<file path="config.mk">
export PLATFORM = asap7
export DESIGN_NAME = aes_req_arbiter_flat
export DESIGN_NICKNAME = d
export VERILOG_FILES = /design/src/rtl/aes_ctrl_pkg.sv /design/src/rtl/aes_req_arbiter_if.sv /design/src/rtl/aes_rr_arb2.sv /design/src/rtl/aes_req_arbiter.sv /design/src/flat_wrapper.sv
export SDC_FILE = /design/constraint.sdc
export NUM_CORES = 1
export LEC_CHECK = 0
export BUFFER_PORTS_ARGS = -buffer_cell BUFx2_ASAP7_75t_R
export CORE_AREA = 3 3 45.4 45.6
export CORNER = BC
export DETAILED_ROUTE_END_ITERATION = 10
export DIE_AREA = 0 0 48.4 48.6
export PLACE_DENSITY = 0.45
export SYNTH_ARGS = -nofsm -noshare
export SYNTH_HDL_FRONTEND = slang
export SYNTH_HIERARCHICAL = 1
export SYNTH_MINIMUM_KEEP_SIZE = 0
export SYNTH_SLANG_ARGS = --single-unit
</file>
<file path="constraint.sdc">
# times in ps, capacitances in fF
create_clock -name wb_clk_i -period 470 [get_ports wb_clk_i]
set_input_delay 94 -clock wb_clk_i [delete_from_list [all_inputs] [get_ports wb_clk_i]]
set_output_delay 94 -clock wb_clk_i [all_outputs]
set_load 1 [all_outputs]
</file>
<file path="src/rtl/aes_ctrl_pkg.sv">
// Shared types and widths for the AES request arbiter slice.
// Latency: n/a (declarations only).
// Backpressure: n/a.
package aes_ctrl_pkg;

  localparam int AES_BLK_W = 128;
  localparam int AES_KEY_W = 256;
  localparam int NUM_REQ   = 2;

  typedef enum logic [1:0] {
    IDLE = 2'd0,
    RUN  = 2'd1,
    RESP = 2'd2
  } aes_state_e;

  // One-hot response strobe for a requester index.
  function automatic logic [NUM_REQ-1:0] idx2onehot(input logic idx);
    return idx ? 2'b10 : 2'b01;
  endfunction

endpackage

</file>
<file path="src/rtl/aes_req_arbiter_if.sv">
// Requester-side job/response bundle for the AES request arbiter.
// Latency: n/a (wires only).
// Backpressure: valid/ready on both the job and the response channel.
interface aes_req_arbiter_if;
  import aes_ctrl_pkg::*;

  logic [NUM_REQ-1:0]           req_valid_i;
  logic [NUM_REQ-1:0]           req_ready_o;
  logic [NUM_REQ*AES_BLK_W-1:0] req_pt_i;
  logic [NUM_REQ*AES_KEY_W-1:0] req_key_i;
  logic [NUM_REQ-1:0]           rsp_valid_o;
  logic [NUM_REQ-1:0]           rsp_ready_i;
  logic [AES_BLK_W-1:0]         rsp_ct_o;

  // Arbiter side.
  modport slave (
    input  req_valid_i, req_pt_i, req_key_i, rsp_ready_i,
    output req_ready_o, rsp_valid_o, rsp_ct_o
  );

  // Requester side.
  modport master (
    output req_valid_i, req_pt_i, req_key_i, rsp_ready_i,
    input  req_ready_o, rsp_valid_o, rsp_ct_o
  );

endinterface

</file>
<file path="src/rtl/aes_rr_arb2.sv">
// Combinational 2-way round-robin grant; rr_q names the favoured requester on a tie.
// Latency: 0 cycles (pure combinational).
// Backpressure: none; grant is zero when no request is present.
module aes_rr_arb2 (
  input  logic [1:0] req,
  input  logic       rr_q,
  output logic [1:0] gnt,
  output logic       gnt_idx
);

  // A lone requester always wins; a tie goes to the round-robin pointer.
  always_comb begin
    gnt     = 2'b00;
    gnt_idx = 1'b0;
    case (req)
      2'b01: begin
        gnt     = 2'b01;
        gnt_idx = 1'b0;
      end
      2'b10: begin
        gnt     = 2'b10;
        gnt_idx = 1'b1;
      end
      2'b11: begin
        gnt     = rr_q ? 2'b10 : 2'b01;
        gnt_idx = rr_q;
      end
      default: begin
        gnt     = 2'b00;
        gnt_idx = 1'b0;
      end
    endcase
  end

endmodule

</file>
<file path="src/rtl/aes_req_arbiter.sv">
// Owns the single AES-256 core: round-robin job accept, fixed-latency run, one-hot response.
// Latency: accept edge E0 -> rsp_valid_o at E0+CORE_LATENCY; min job period CORE_LATENCY+2.
// Backpressure: one job in flight; req_ready_o low outside IDLE, RESP holds until owner ready.
// Optional feature: define AES_ARB_IRQ_EN to build the sticky job-complete interrupt.
module aes_req_arbiter
  import aes_ctrl_pkg::*;
#(
  parameter int CORE_LATENCY = 16  // legal range 1..255
) (
  input  logic                 wb_clk_i,
  input  logic                 wb_rst_ni,
  aes_req_arbiter_if.slave     req_if,
  output logic [AES_BLK_W-1:0] core_pt_o,
  output logic [AES_KEY_W-1:0] core_key_o,
  output logic                 core_en_o,
  input  logic [AES_BLK_W-1:0] core_ct_i,
  output logic                 busy_o,
  output logic                 owner_o,
  output logic                 irq_o,
  input  logic                 irq_ack_i
);

  localparam int CNT_W = $clog2(CORE_LATENCY + 1);
  localparam logic [CNT_W-1:0] CNT_LOAD = CNT_W'(CORE_LATENCY - 1);

  aes_state_e           state_q, state_d;
  logic                 rr_q, rr_d;
  logic [CNT_W-1:0]     cnt_q, cnt_d;
  logic                 owner_q, owner_d;
  logic                 busy_q, busy_d;
  logic [AES_BLK_W-1:0] pt_q, pt_d;
  logic [AES_KEY_W-1:0] key_q, key_d;
  logic [AES_BLK_W-1:0] ct_q, ct_d;

  logic [NUM_REQ-1:0]   gnt;
  logic                 gnt_idx;
  logic                 accept;
  logic [AES_BLK_W-1:0] sel_pt;
  logic [AES_KEY_W-1:0] sel_key;

  aes_rr_arb2 u_arb (
    .req     (req_if.req_valid_i),
    .rr_q    (rr_q),
    .gnt     (gnt),
    .gnt_idx (gnt_idx)
  );

  // Operand slice of whichever requester currently holds the grant.
  always_comb begin
    sel_pt  = gnt_idx ? req_if.req_pt_i[2*AES_BLK_W-1:AES_BLK_W]
                      : req_if.req_pt_i[AES_BLK_W-1:0];
    sel_key = gnt_idx ? req_if.req_key_i[2*AES_KEY_W-1:AES_KEY_W]
                      : req_if.req_key_i[AES_KEY_W-1:0];
  end

  // A job is taken only in IDLE; ready is also forced low while reset is asserted.
  assign accept             = (state_q == IDLE) && (gnt != 2'b00);
  assign req_if.req_ready_o = ((state_q == IDLE) && wb_rst_ni) ? gnt : 2'b00;

  // Next-state: accept and latch operands, count down the core latency, hold response.
  always_comb begin
    state_d = state_q;
    rr_d    = rr_q;
    cnt_d   = cnt_q;
    owner_d = owner_q;
    pt_d    = pt_q;
    key_d   = key_q;
    ct_d    = ct_q;
    case (state_q)
      IDLE: begin
        if (accept) begin
          pt_d    = sel_pt;
          key_d   = sel_key;
          owner_d = gnt_idx;
          cnt_d   = CNT_LOAD;
          state_d = RUN;
        end
      end
      RUN: begin
        if (cnt_q == '0) begin
          ct_d    = core_ct_i;
          state_d = RESP;
        end else begin
          cnt_d = cnt_q - CNT_W'(1);
        end
      end
      RESP: begin
        // Only the owner's ready bit completes the job.
        if (req_if.rsp_ready_i[owner_q]) begin
          rr_d    = ~owner_q;
          state_d = IDLE;
        end
      end
      default: begin
        state_d = IDLE;
      end
    endcase
    busy_d = (state_d != IDLE);
  end

  // State and datapath registers; reset discards any job in flight.
  always_ff @(posedge wb_clk_i or negedge wb_rst_ni) begin
    if (!wb_rst_ni) begin
      state_q <= IDLE;
      rr_q    <= 1'b0;
      cnt_q   <= '0;
      owner_q <= 1'b0;
      busy_q  <= 1'b0;
      pt_q    <= '0;
      key_q   <= '0;
      ct_q    <= '0;
    end else begin
      state_q <= state_d;
      rr_q    <= rr_d;
      cnt_q   <= cnt_d;
      owner_q <= owner_d;
      busy_q  <= busy_d;
      pt_q    <= pt_d;
      key_q   <= key_d;
      ct_q    <= ct_d;
    end
  end

  assign core_pt_o          = pt_q;
  assign core_key_o         = key_q;
  assign core_en_o          = (state_q == RUN);
  assign busy_o             = busy_q;
  assign owner_o            = owner_q;
  assign req_if.rsp_ct_o    = ct_q;
  assign req_if.rsp_valid_o = (state_q == RESP) ? idx2onehot(owner_q) : 2'b00;

`ifdef AES_ARB_IRQ_EN
  logic irq_q;
  logic irq_set;

  assign irq_set = (state_q == RUN) && (state_d == RESP);

  // Sticky completion flag; a set on the same edge as an ack takes priority.
  always_ff @(posedge wb_clk_i or negedge wb_rst_ni) begin
    if (!wb_rst_ni) begin
      irq_q <= 1'b0;
    end else if (irq_set) begin
      irq_q <= 1'b1;
    end else if (irq_ack_i) begin
      irq_q <= 1'b0;
    end
  end

  assign irq_o = irq_q;
`else
  logic unused_irq_ack;

  assign unused_irq_ack = irq_ack_i;
  assign irq_o          = 1'b0;
`endif

endmodule

</file>
<file path="src/flat_wrapper.sv">
// flat-port wrapper written by rule: the top's interface ports become plain ports
module aes_req_arbiter_flat import aes_ctrl_pkg::*;
#(
  parameter int CORE_LATENCY = 16                       
)
  (wb_clk_i, wb_rst_ni, core_pt_o, core_key_o, core_en_o, core_ct_i, busy_o, owner_o, irq_o, irq_ack_i, req_if_req_valid_i, req_if_req_pt_i, req_if_req_key_i, req_if_rsp_ready_i, req_if_req_ready_o, req_if_rsp_valid_o, req_if_rsp_ct_o);
  aes_req_arbiter_if req_if_i ();
  input  logic wb_clk_i;
  input  logic wb_rst_ni;
  output logic [AES_BLK_W-1:0] core_pt_o;
  output logic [AES_KEY_W-1:0] core_key_o;
  output logic core_en_o;
  input  logic [AES_BLK_W-1:0] core_ct_i;
  output logic busy_o;
  output logic owner_o;
  output logic irq_o;
  input  logic irq_ack_i;
  input wire logic [$bits(req_if_i.req_valid_i)-1:0] req_if_req_valid_i;
  input wire logic [$bits(req_if_i.req_pt_i)-1:0] req_if_req_pt_i;
  input wire logic [$bits(req_if_i.req_key_i)-1:0] req_if_req_key_i;
  input wire logic [$bits(req_if_i.rsp_ready_i)-1:0] req_if_rsp_ready_i;
  output wire logic [$bits(req_if_i.req_ready_o)-1:0] req_if_req_ready_o;
  output wire logic [$bits(req_if_i.rsp_valid_o)-1:0] req_if_rsp_valid_o;
  output wire logic [$bits(req_if_i.rsp_ct_o)-1:0] req_if_rsp_ct_o;
  assign req_if_i.req_valid_i = req_if_req_valid_i;
  assign req_if_i.req_pt_i = req_if_req_pt_i;
  assign req_if_i.req_key_i = req_if_req_key_i;
  assign req_if_i.rsp_ready_i = req_if_rsp_ready_i;
  assign req_if_req_ready_o = req_if_i.req_ready_o;
  assign req_if_rsp_valid_o = req_if_i.rsp_valid_o;
  assign req_if_rsp_ct_o = req_if_i.rsp_ct_o;
  aes_req_arbiter #(.CORE_LATENCY(CORE_LATENCY)) u_core (.wb_clk_i(wb_clk_i), .wb_rst_ni(wb_rst_ni), .req_if(req_if_i), .core_pt_o(core_pt_o), .core_key_o(core_key_o), .core_en_o(core_en_o), .core_ct_i(core_ct_i), .busy_o(busy_o), .owner_o(owner_o), .irq_o(irq_o), .irq_ack_i(irq_ack_i));
endmodule
</file>
# --- Word level (Yosys, flattened, before mapping) ---
# Cells that the tools add are included.
word_totals:
  register_bits: 522
  latch_bits: 0
  mem_bits_rw: 0
  romBits: 0
  input_bits: 903
  output_inout_bits: 520
  wordCells: 46
  memories: 0
op_classes:
  addsub: 1
  multipliers: 0
  n_div: 0
  n_lt_le_gt_ge: 1
  eq_ne: 7
  n_shift: 0
  muxes: 17
  bitwise: 1
  n_reduce_logical: 11
op_table:
  columns: ["cell", "count"]
  rows:
  - ["$mux 256", 1]
  - ["$mux 128", 1]
  - ["$mux 2", 7]
  - ["$pmux 2 s3", 2]
  - ["$mux 5", 2]
  - ["$pmux 5 s2", 1]
  - ["$eq 2x2->1 const B", 3]
  - ["$reduce_and 2->1", 3]
  - ["$reduce_bool 2->1", 3]
  - ["$logic_not 5->1", 1]
  - ["$sub 5x1->5 const B", 1]
  - ["$eq 2x1->1 const B", 2]
  - ["$reduce_and 3->1", 1]
  - ["$logic_and 1x1->1", 2]
  - ["$logic_not 2->1", 1]
  - ["$lt 1x2->1 const B", 1]
  - ["$mux 1", 2]
  - ["$ne 2x1->1 const B", 1]
  - ["$ne 2x2->1 const B", 1]
  - ["$pmux 1 s2", 1]
  - ["$not 1->1", 1]

# --- Logic depth before layout (Yosys ltp) ---
# Gate-level depths: netlist of the first run.
depth:
  depth_word: 7
  ltp_mapped: 9
  depth_no_buf: 5

# --- Hierarchy ---
# Netlist of the first run, hierarchy kept.
by_module_without_submodules:
  columns: ["mod", "instances", "cells_each", "area_each_um2", "seq_area_each_um2"]
  rows:
  - ["aes_req_arbiter", 1, 3249, 422.251, 197.880]
  - ["aes_rr_arb2", 1, 4, 0.350, 0.000]

# --- Worst setup path before layout of the first run ---
# Ideal clock, no wire load.
synth_path:
  path_type: "input-to-reg"
  startpoint: "input req_if_req_valid_i[0]"
  endpoint: "register u_core.pt_q[48] (netlist: u_core/core_pt_o[48])"
  setup_ps: 15.2
  arrival_ps: 239.2
  t_required_ps: 454.8
  setup_slack_ps: 215.6
  path_stages: 9
  n_path_buf: 4
  cell_sequence: "INVx2 OA21x2 BUFx2 OA211x2 BUFx6f BUFx12f BUFx6f OA211x2 AOI21x1"
synth_between:
  elab_cells_between_ends: 9
  classes_between: "3 x eq/ne; 3 x mux; 3 x reduce/logical"
synth_rtl:
  columns: ["element", "line", "rtl"]
  rows:
  - ["from (decl)", "flat_wrapper.sv:18", "input wire logic [$bits(req_if_i.req_valid_i)-1:0] req_if_req_valid_i;"]
  - ["$eq 2x2->1", "aes_rr_arb2.sv:15", "case (req)"]
  - ["$pmux 1 s2 (*)", "aes_rr_arb2.sv:15", null]
  - ["named net u_core.gnt_idx", "aes_req_arbiter.sv:36", "logic gnt_idx;"]
  - ["$mux 128 (*)", "aes_req_arbiter.sv:50", "sel_pt = gnt_idx ? req_if.req_pt_i[2*AES_BLK_W-1:AES_BLK_W]"]
  - ["to (signal assigned)", "aes_req_arbiter.sv:118", "pt_q <= pt_d;"]
  - ["to (decl)", "aes_req_arbiter.sv:31", "logic [AES_BLK_W-1:0] pt_q, pt_d;"]
# Mark *: on every way through the listed nets, which the timed path passes. The rest lies on a longest branch.
# A chain may end at the register's enable or synchronous reset.

# --- Final worst setup path of the first run ---
layout_path:
  startpoint: "register u_core.state_q[1]"
  endpoint: "output core_en_o"
layout_between:
  elab_chain_len: 1
layout_rtl:
  columns: ["element", "line", "rtl"]
  rows:
  - ["from (decl)", "aes_req_arbiter.sv:26", "aes_state_e state_q, state_d;"]
  - ["from (signal assigned)", "aes_req_arbiter.sv:113", "state_q <= state_d;"]
  - ["$eq 2x1->1", "aes_req_arbiter.sv:126", "assign core_en_o = (state_q == RUN);"]
  - ["to (decl)", "flat_wrapper.sv:12", "output logic core_en_o;"]
# Every way passes these cells.

==> results of run 1 <==
## cells by family after synthesis
family,Yosys count
compound gates,913
xor+xnor,2
buf+inv,1281
flops,522
other cells,2
simple gates,533
## power groups by stage
stage                     registers [mW]  logic, mW  clock network [mW]
after floorplan                     3.60       2.41                   0
final                               3.68       3.96                1.46
after global placement              3.72       4.03                   0
after global routing                3.73       4.22                1.54
after detailed placement            3.72       4.04                   0
after CTS                           3.68       4.04                1.49
## worst max-delay path, cell delays in order, from the launching register on
cell and delay, ps:
DFFASRHQNx1 57, BUFx6f 36, AND2x2 43, BUFx2 19
## registers in the layout (all words and copies together) (netlist names)
register / cells
u_core/busy_o: 1
u_core/core_pt_o: 128
u_core/state_q: 2
u_core/cnt_q: 5
u_core/core_key_o: 256
u_core/req_if.rsp_ct_o: 128
u_core/owner_o: 1
u_core/rr_q: 1
## per-stage QoR
step	instance area [um2]	power [mW]	worst slack, ps
4_1_cts	562	9.21	110
6_report	562	9.09	122
2_1_floorplan	445	6.01	216
3_3_place_gp	547	7.74	131
3_5_place_dp	547	7.76	128
5_1_grt	562	9.48	110
## placed cells by master, fill, tap and decap left out, types with 2 or more instances in the layout
| cell | count |
|---|---|
| DFFASRHQNx1 | 522 |
| AO21x1 | 3 |
| OA31x2 | 3 |
| OA211x2 | 385 |
| BUFx8 | 12 |
| BUFx6f | 27 |
| BUFx3 | 35 |
| BUFx12 | 5 |
| BUFx2 | 1425 |
| OA21x2 | 2 |
| OR3x1 | 3 |
| NAND2x1 | 384 |
| AND3x1 | 4 |
| INVx2 | 3 |
| INVx5 | 3 |
| AOI21x1 | 513 |
| AND2x2 | 3 |
| INVx1 | 1032 |
| BUFx24 | 2 |
| AND5x1 | 128 |
| BUFx16f | 29 |
| XNOR2x2 | 2 |
| AND4x1 | 4 |
| CKINVDCx6p67 | 2 |
| TIEHIx1 | 522 |
| INVx8 | 2 |
## worst max-delay path by stage
stage,to,slack [ps],depth (start not counted)
floorplan,u_core/core_pt_o[48],216,9
global placement,u_core/core_key_o[73],131,8
detailed placement,u_core/core_key_o[141],128,8
CTS,core_en_o,110,3
global route,core_en_o,110,3
finish,core_en_o,122,3
## cell usage after synthesis, types with 2 or more instances
cell type	count	area share (%)
INVx2	2	0.028
OA21x2	2	0.048
AND4x1	5	0.12
OA211x2	385	11
BUFx2	202	3.5
BUFx3	16	0.33
NAND2x1	385	8.0
OR3x1	3	0.062
AO21x1	3	0.062
BUFx12f	11	0.68
AOI21x1	513	14
XNOR2x2	2	0.076
DFFASRHQNx1	522	47
BUFx6f	15	0.52
BUFx4f	2	0.055
AND5x1	128	3.5
INVx1	1033	11
AND2x2	3	0.062
OA31x2	3	0.16
AND3x1	4	0.083
## final cells by class
class / count / share of cell area, %
Sequential cell: 522 / 35.2
Timing Repair Buffer: 1484 / 19.9
Tie cell: 523 / 4.07
Tap cell: 391 / 2.03
Multi-Input combinational cell: 1448 / 28.1
Clock inverter: 9 / 0.314
Clock buffer: 51 / 2.28
Inverter: 1035 / 8.07
## metal layers
| layer | global-route usage [%] | routed length, um |
|---|---|---|
| M2 | 19.7 | 7030 |
| M3 | 16.4 | 7990 |
| M4 | 8.73 | 3710 |
| M5 | 9.24 | 3280 |
| M6 | 0 | 3 |
| M7 | 0 | 0 |
==> out/qor.csv, run 1 <==
stage,metric,value,unit
sta,TNS Setup,0,ps
finish,Multi-input gate area,158,um2
yosys,"Cell Area, Synth",423,um2
sta,worst relative slew slack,18.7,%
detailed_routing,Iter 0 DRT Violations,831,
clock_tree,post-CTS sizing,0,
critical_path,R2R Path Start,u_core/rr_q,
detailed_routing,drt drc,0,
yosys,Post-Syn Instances,3253,
floorplan,IO Pins,1423,
clock_tree,H-tree levels,2,
place,dpl cells,5403,
yosys,Seq cells post-synth,522,
global_routing,first-pass GRT wire length,28400,um
detailed_routing,ANT nets after route,0,
sta,Final setup violation count,0,
clock_tree,"Clk Latency, worst-skew pair",77,ps
power_and_ir_drop,Max VDD drop,4970,uV
global_routing,GRT overflow,0,
power_and_ir_drop,switch share,38.5,%
sta,"Slew Viols, Final",0,
finish,Area growth syn-to-layout,32.9,%
finish,Post-Layout Cell Count,5463,
power_and_ir_drop,cell-internal power,5.59,mW
power_and_ir_drop,leak pwr,286,nW
critical_path,CP startpoint,u_core/state_q[1],
run_status,outcome,completed,
detailed_routing,Post-Route WL,22000,um
yosys,Compound-Gate Fraction of Synth Area,25.3,%
clock_tree,clk slew on worst S/H paths,12,ps
yosys,post-synthesis adder-cell area fraction,0,%
clock_tree,clock sink count,522,
place,DP HPWL,18400,um
yosys,sequential fraction of the synthesis area,46.8,%
finish,share of cells above drive strength 1,38.4,%
global_routing,Global Route Usage Sum,10.7,%
critical_path,r2r worst-path depth,7,
global_routing,vias in the first global route,33400,
sta,RSZ-0062 raised after global routing,false,
global_routing,largest net degree at the start of global routing,137,
detailed_routing,via count,37700,
sta,Hold WS,24.7,ps
finish,fillers,9277,
critical_path,worst r2r dst,u_core/core_key_o[73],
floorplan,Die ar.,2350,um2
critical_path,startpoint types,flop,
clock_tree,Max clock buf depth,3,
run,Max Cap Violations,0,
yosys,largest family of logic cells by synthesized area,compound AO/OA/AOI/OAI gates,
clock_tree,# hold bufs at CTS,0,
floorplan,die span in x,48.4,um
power_and_ir_drop,combinational power share,43.5,%
clock_tree,CTS Buf Count,34,
finish,antenna cells,0,
finish,nets,5951,
critical_path,CP max FO,136,
yosys,top_reg_cell synth,DFFASRHQNx1,
floorplan,starting density of the core,23.7,%
min_path,HP Class,in -> async,
sta,crit path time final,348,ps
floorplan,Core Footprint,1780,um2
critical_path,r2r setup slk,147,ps
sta,final setup skew,7.85,ps
place,Port Buffer Count,1420,
critical_path,CP endpoint kind,output port,
yosys,Synth async-reset ratio,100,%
yosys,post-synthesis xor/xnor area fraction,0.0759,%
place,GPL Wtd Cong,0.610,
clock_tree,CTS tree,built,
floorplan,row count,156,
power_and_ir_drop,power share of the sequential group,40.4,%
power_and_ir_drop,Psw,3.50,mW
yosys,Avg Inst Size Synth,0.130,um2
clock_tree,Post-CTS Setup Bufs,0,
finish,Register Area,198,um2
yosys,synth unique cells,34,
critical_path,worst path arrival time,254,ps
sta,Achievable Freq,2870,MHz
critical_path,CP Class,reg -> out,
critical_path,Critical Path RT,376,ps
detailed_routing,routed length per instance,4.03,um
yosys,"Warnings, synthesis",34,
sta,period utilization,74.1,%
clock_tree,CTS root buf,BUFx8,
detailed_routing,TritonRoute pass-1 iters,5,
sta,Tightest Pin Transition,260,ps
power_and_ir_drop,Clk network pwr share,16.1,%
yosys,simple-gate share of the synthesized area,12.0,%
floorplan,die height,48.6,um
power_and_ir_drop,power density over the cells,16200,nW/um2
sta,final hold vios,0,
finish,Layout Utilization,31.5,%
detailed_routing,detail-routed via count per cell,6.90,
(Power assumes the default switching activity.)
==> inputs of run 2 (changes only) <==
CORE_AREA = 3 3 45.6 45.8   (was 3 3 45.4 45.6)
DIE_AREA = 0 0 48.6 48.8   (was 0 0 48.4 48.6)
PLACE_DENSITY = 0.47   (was 0.45)
clock period = 320 ps   (was 470 ps; I/O delays follow)
==> run 2 against run 1 <==
Via count rose by 1.1%. Design area grew 2.1%. Critical path depth increased by 1. Total power is 53% higher. Clock-buffer cell count fell by 3. Sequential power grew 46%. Setup slack worse by 85 ps. Combinational power up 49%. Register-to-register slack lost 110 ps. Routed wire length shrank 2.0%. Critical endpoint is now req_if_rsp_valid_o[0]. Clock skew fell by 2.9 ps.
==> out/qor.csv, run 2 (synthesized netlist as in run 1, its figures left out) <==
stage,metric,value,unit,change
clock_tree,"Clk Latency, worst-skew pair",69,ps,-8 ps
power_and_ir_drop,power density over the cells,24200,nW/um2,+49%
sta,Final setup violation count,0,,unchanged
floorplan,IO Pins,1423,,unchanged
detailed_routing,drt drc,0,,unchanged
detailed_routing,via count,38100,,+1.1%
detailed_routing,Post-Route WL,21600,um,-2.0%
global_routing,vias in the first global route,34100,,+2.2%
place,Port Buffer Count,1420,,unchanged
floorplan,die span in x,48.6,um,+0.41%
place,Setup WS pre-CTS,25.2,ps,-103 ps
finish,"Non-Filler Cell Area, Final",574,um2,+2.1%
finish,antenna cells,0,,unchanged
critical_path,CP Class,reg -> out,,
finish,"most common cell after layout, fill and taps aside",BUFx2,,
sta,Achievable Freq,3530,MHz,
critical_path,worst r2r dst,u_core/core_pt_o[77],,
finish,fillers,9311,,+0.37%
finish,Multi-input gate area,158,um2,unchanged
floorplan,Core Footprint,1800,um2,+1.2%
sta,final hold vios,0,,unchanged
critical_path,CP endpoint kind,output port,,
finish,share of cells above drive strength 1,39.6,%,+1.1 points
clock_tree,H-tree levels,2,,unchanged
place,DP HPWL,18300,um,-0.79%
detailed_routing,routed length per instance,3.88,um,-3.7%
critical_path,Critical Path RT,256,ps,-120 ps
critical_path,R2R Path Start,u_core/rr_q,,
finish,Post-Layout Cell Count,5561,,+1.8%
global_routing,GRT overflow,0,,unchanged
floorplan,Die ar.,2370,um2,+0.83%
critical_path,startpoint types,flop,,
detailed_routing,Iter 0 DRT Violations,814,,-2.0%
clock_tree,CTS Buf Count,34,,unchanged
finish,Layout Utilization,31.8,%,+0.31 points
sta,RSZ-0062 raised after global routing,false,,
critical_path,worst path arrival time,219,ps,-35 ps
place,placed cell areas,551,um2,+0.71%
clock_tree,clk slew on worst S/H paths,13,ps,about the same
finish,Register Area,198,um2,unchanged
sta,TNS Setup,0,ps,unchanged
critical_path,r2r setup slk,37,ps,-109 ps
sta,worst relative slew slack,44.5,%,+26 points
min_path,HP Class,in -> async,,
power_and_ir_drop,Max VDD drop,7230,uV,+45%
finish,Area growth syn-to-layout,35.7,%,
critical_path,CP max FO,59,,-57%
place,dpl cells,5444,,+0.76%
power_and_ir_drop,leak pwr,296,nW,+3.7%
detailed_routing,detail-routed via count per cell,6.85,,-0.71%
clock_tree,CTS root buf,BUFx16f,,
global_routing,largest net degree at the start of global routing,133,,-2.9%
sta,crit path time final,283,ps,
global_routing,Global Route Usage Sum,10.4,%,-0.30 points
sta,period utilization,88.5,%,
run_status,outcome,completed,,
floorplan,row count,157,,+0.64%
power_and_ir_drop,Tot Pwr,13.9,mW,+53%
critical_path,r2r worst-path depth,7,,unchanged
clock_tree,Post-CTS Setup Bufs,0,,unchanged
floorplan,die height,48.8,um,+0.41%
sta,Tightest Pin Transition,178,ps,-82.5 ps
sta,"Worst Setup Slack, final",36.8,ps,-84.8 ps
finish,"leading cell types in the layout, fill and taps excluded","1479 x BUFx2, 1032 x INVx1, 522 x DFFASRHQNx1, 522 x TIEHIx1, 513 x AOI21x1",,
clock_tree,Max clock buf depth,3,,unchanged
place,GPL Wtd Cong,0.604,,-1.0%
run,Max Cap Violations,0,,unchanged
detailed_routing,ANT nets after route,0,,unchanged
sta,final setup skew,4.93,ps,-2.93 ps
clock_tree,clock sink count,522,,unchanged
finish,max reg flops,256,,unchanged
detailed_routing,TritonRoute pass-1 iters,4,,-1
sta,Hold WS,11.5,ps,-13.2 ps
floorplan,starting density of the core,23.4,%,-0.27 points
sta,"Slew Viols, Final",0,,unchanged
finish,nets,6047,,+1.6%
clock_tree,CTS tree,built,,
global_routing,first-pass GRT wire length,28100,um,-1.0%
## run 2: final cells by class
cell class | instances | share of cell area, %
Tie cell | 523 | 3.99
Inverter | 1035 | 7.90
Multi-Input combinational cell | 1448 | 27.5
Clock inverter | 12 | 0.330
Sequential cell | 522 | 34.5
Timing Repair Buffer | 1580 | 20.8
Tap cell | 393 | 2.00
Clock buffer | 48 | 2.91
## run 2: layer usage
metal / GRT usage [%] / routed length (um)
M2: 19.6 / 7020
M3: 16.7 / 8150
M4: 7.97 / 3450
M5: 8.07 / 2950
M6: 0 / 0
M7: 0 / 0
## run 2: worst max path at each step
stage	to	slack [ps]	cells after the start	from
global route	u_core/core_pt_o[47]	20	7	u_core/rr_q
finish	req_if_rsp_valid_o[0]	37	4	u_core/state_q[1]
global placement	u_core/core_pt_o[69]	23	8	req_if_req_valid_i[0]
detailed placement	u_core/core_pt_o[69]	25	8	req_if_req_valid_i[0]
floorplan	u_core/core_pt_o[48]	96	9	req_if_req_valid_i[0]
CTS	req_if_rsp_valid_o[0]	19	4	u_core/state_q[1]
## run 2: repair_timing
item                                   in CTS  in global routing
resized for setup                           0                  0
hold buffers                               57                  0
endpoints found under the hold margin      50                  0
## run 2: where the power goes
part	internal, mW	switching, mW	total (mW)	leakage, nW
clock network	1.57	1.02	2.59	18.0
registers	4.37	1.02	5.39	64.2
logic	2.76	3.15	5.90	214
total	8.70	5.19	13.9	296
## run 2: critical path, stage by stage, from the launching register on
cell and delay (ps):
DFFASRHQNx1 44, BUFx6f 26, INVx2 30, AND3x1 24, BUFx2 18
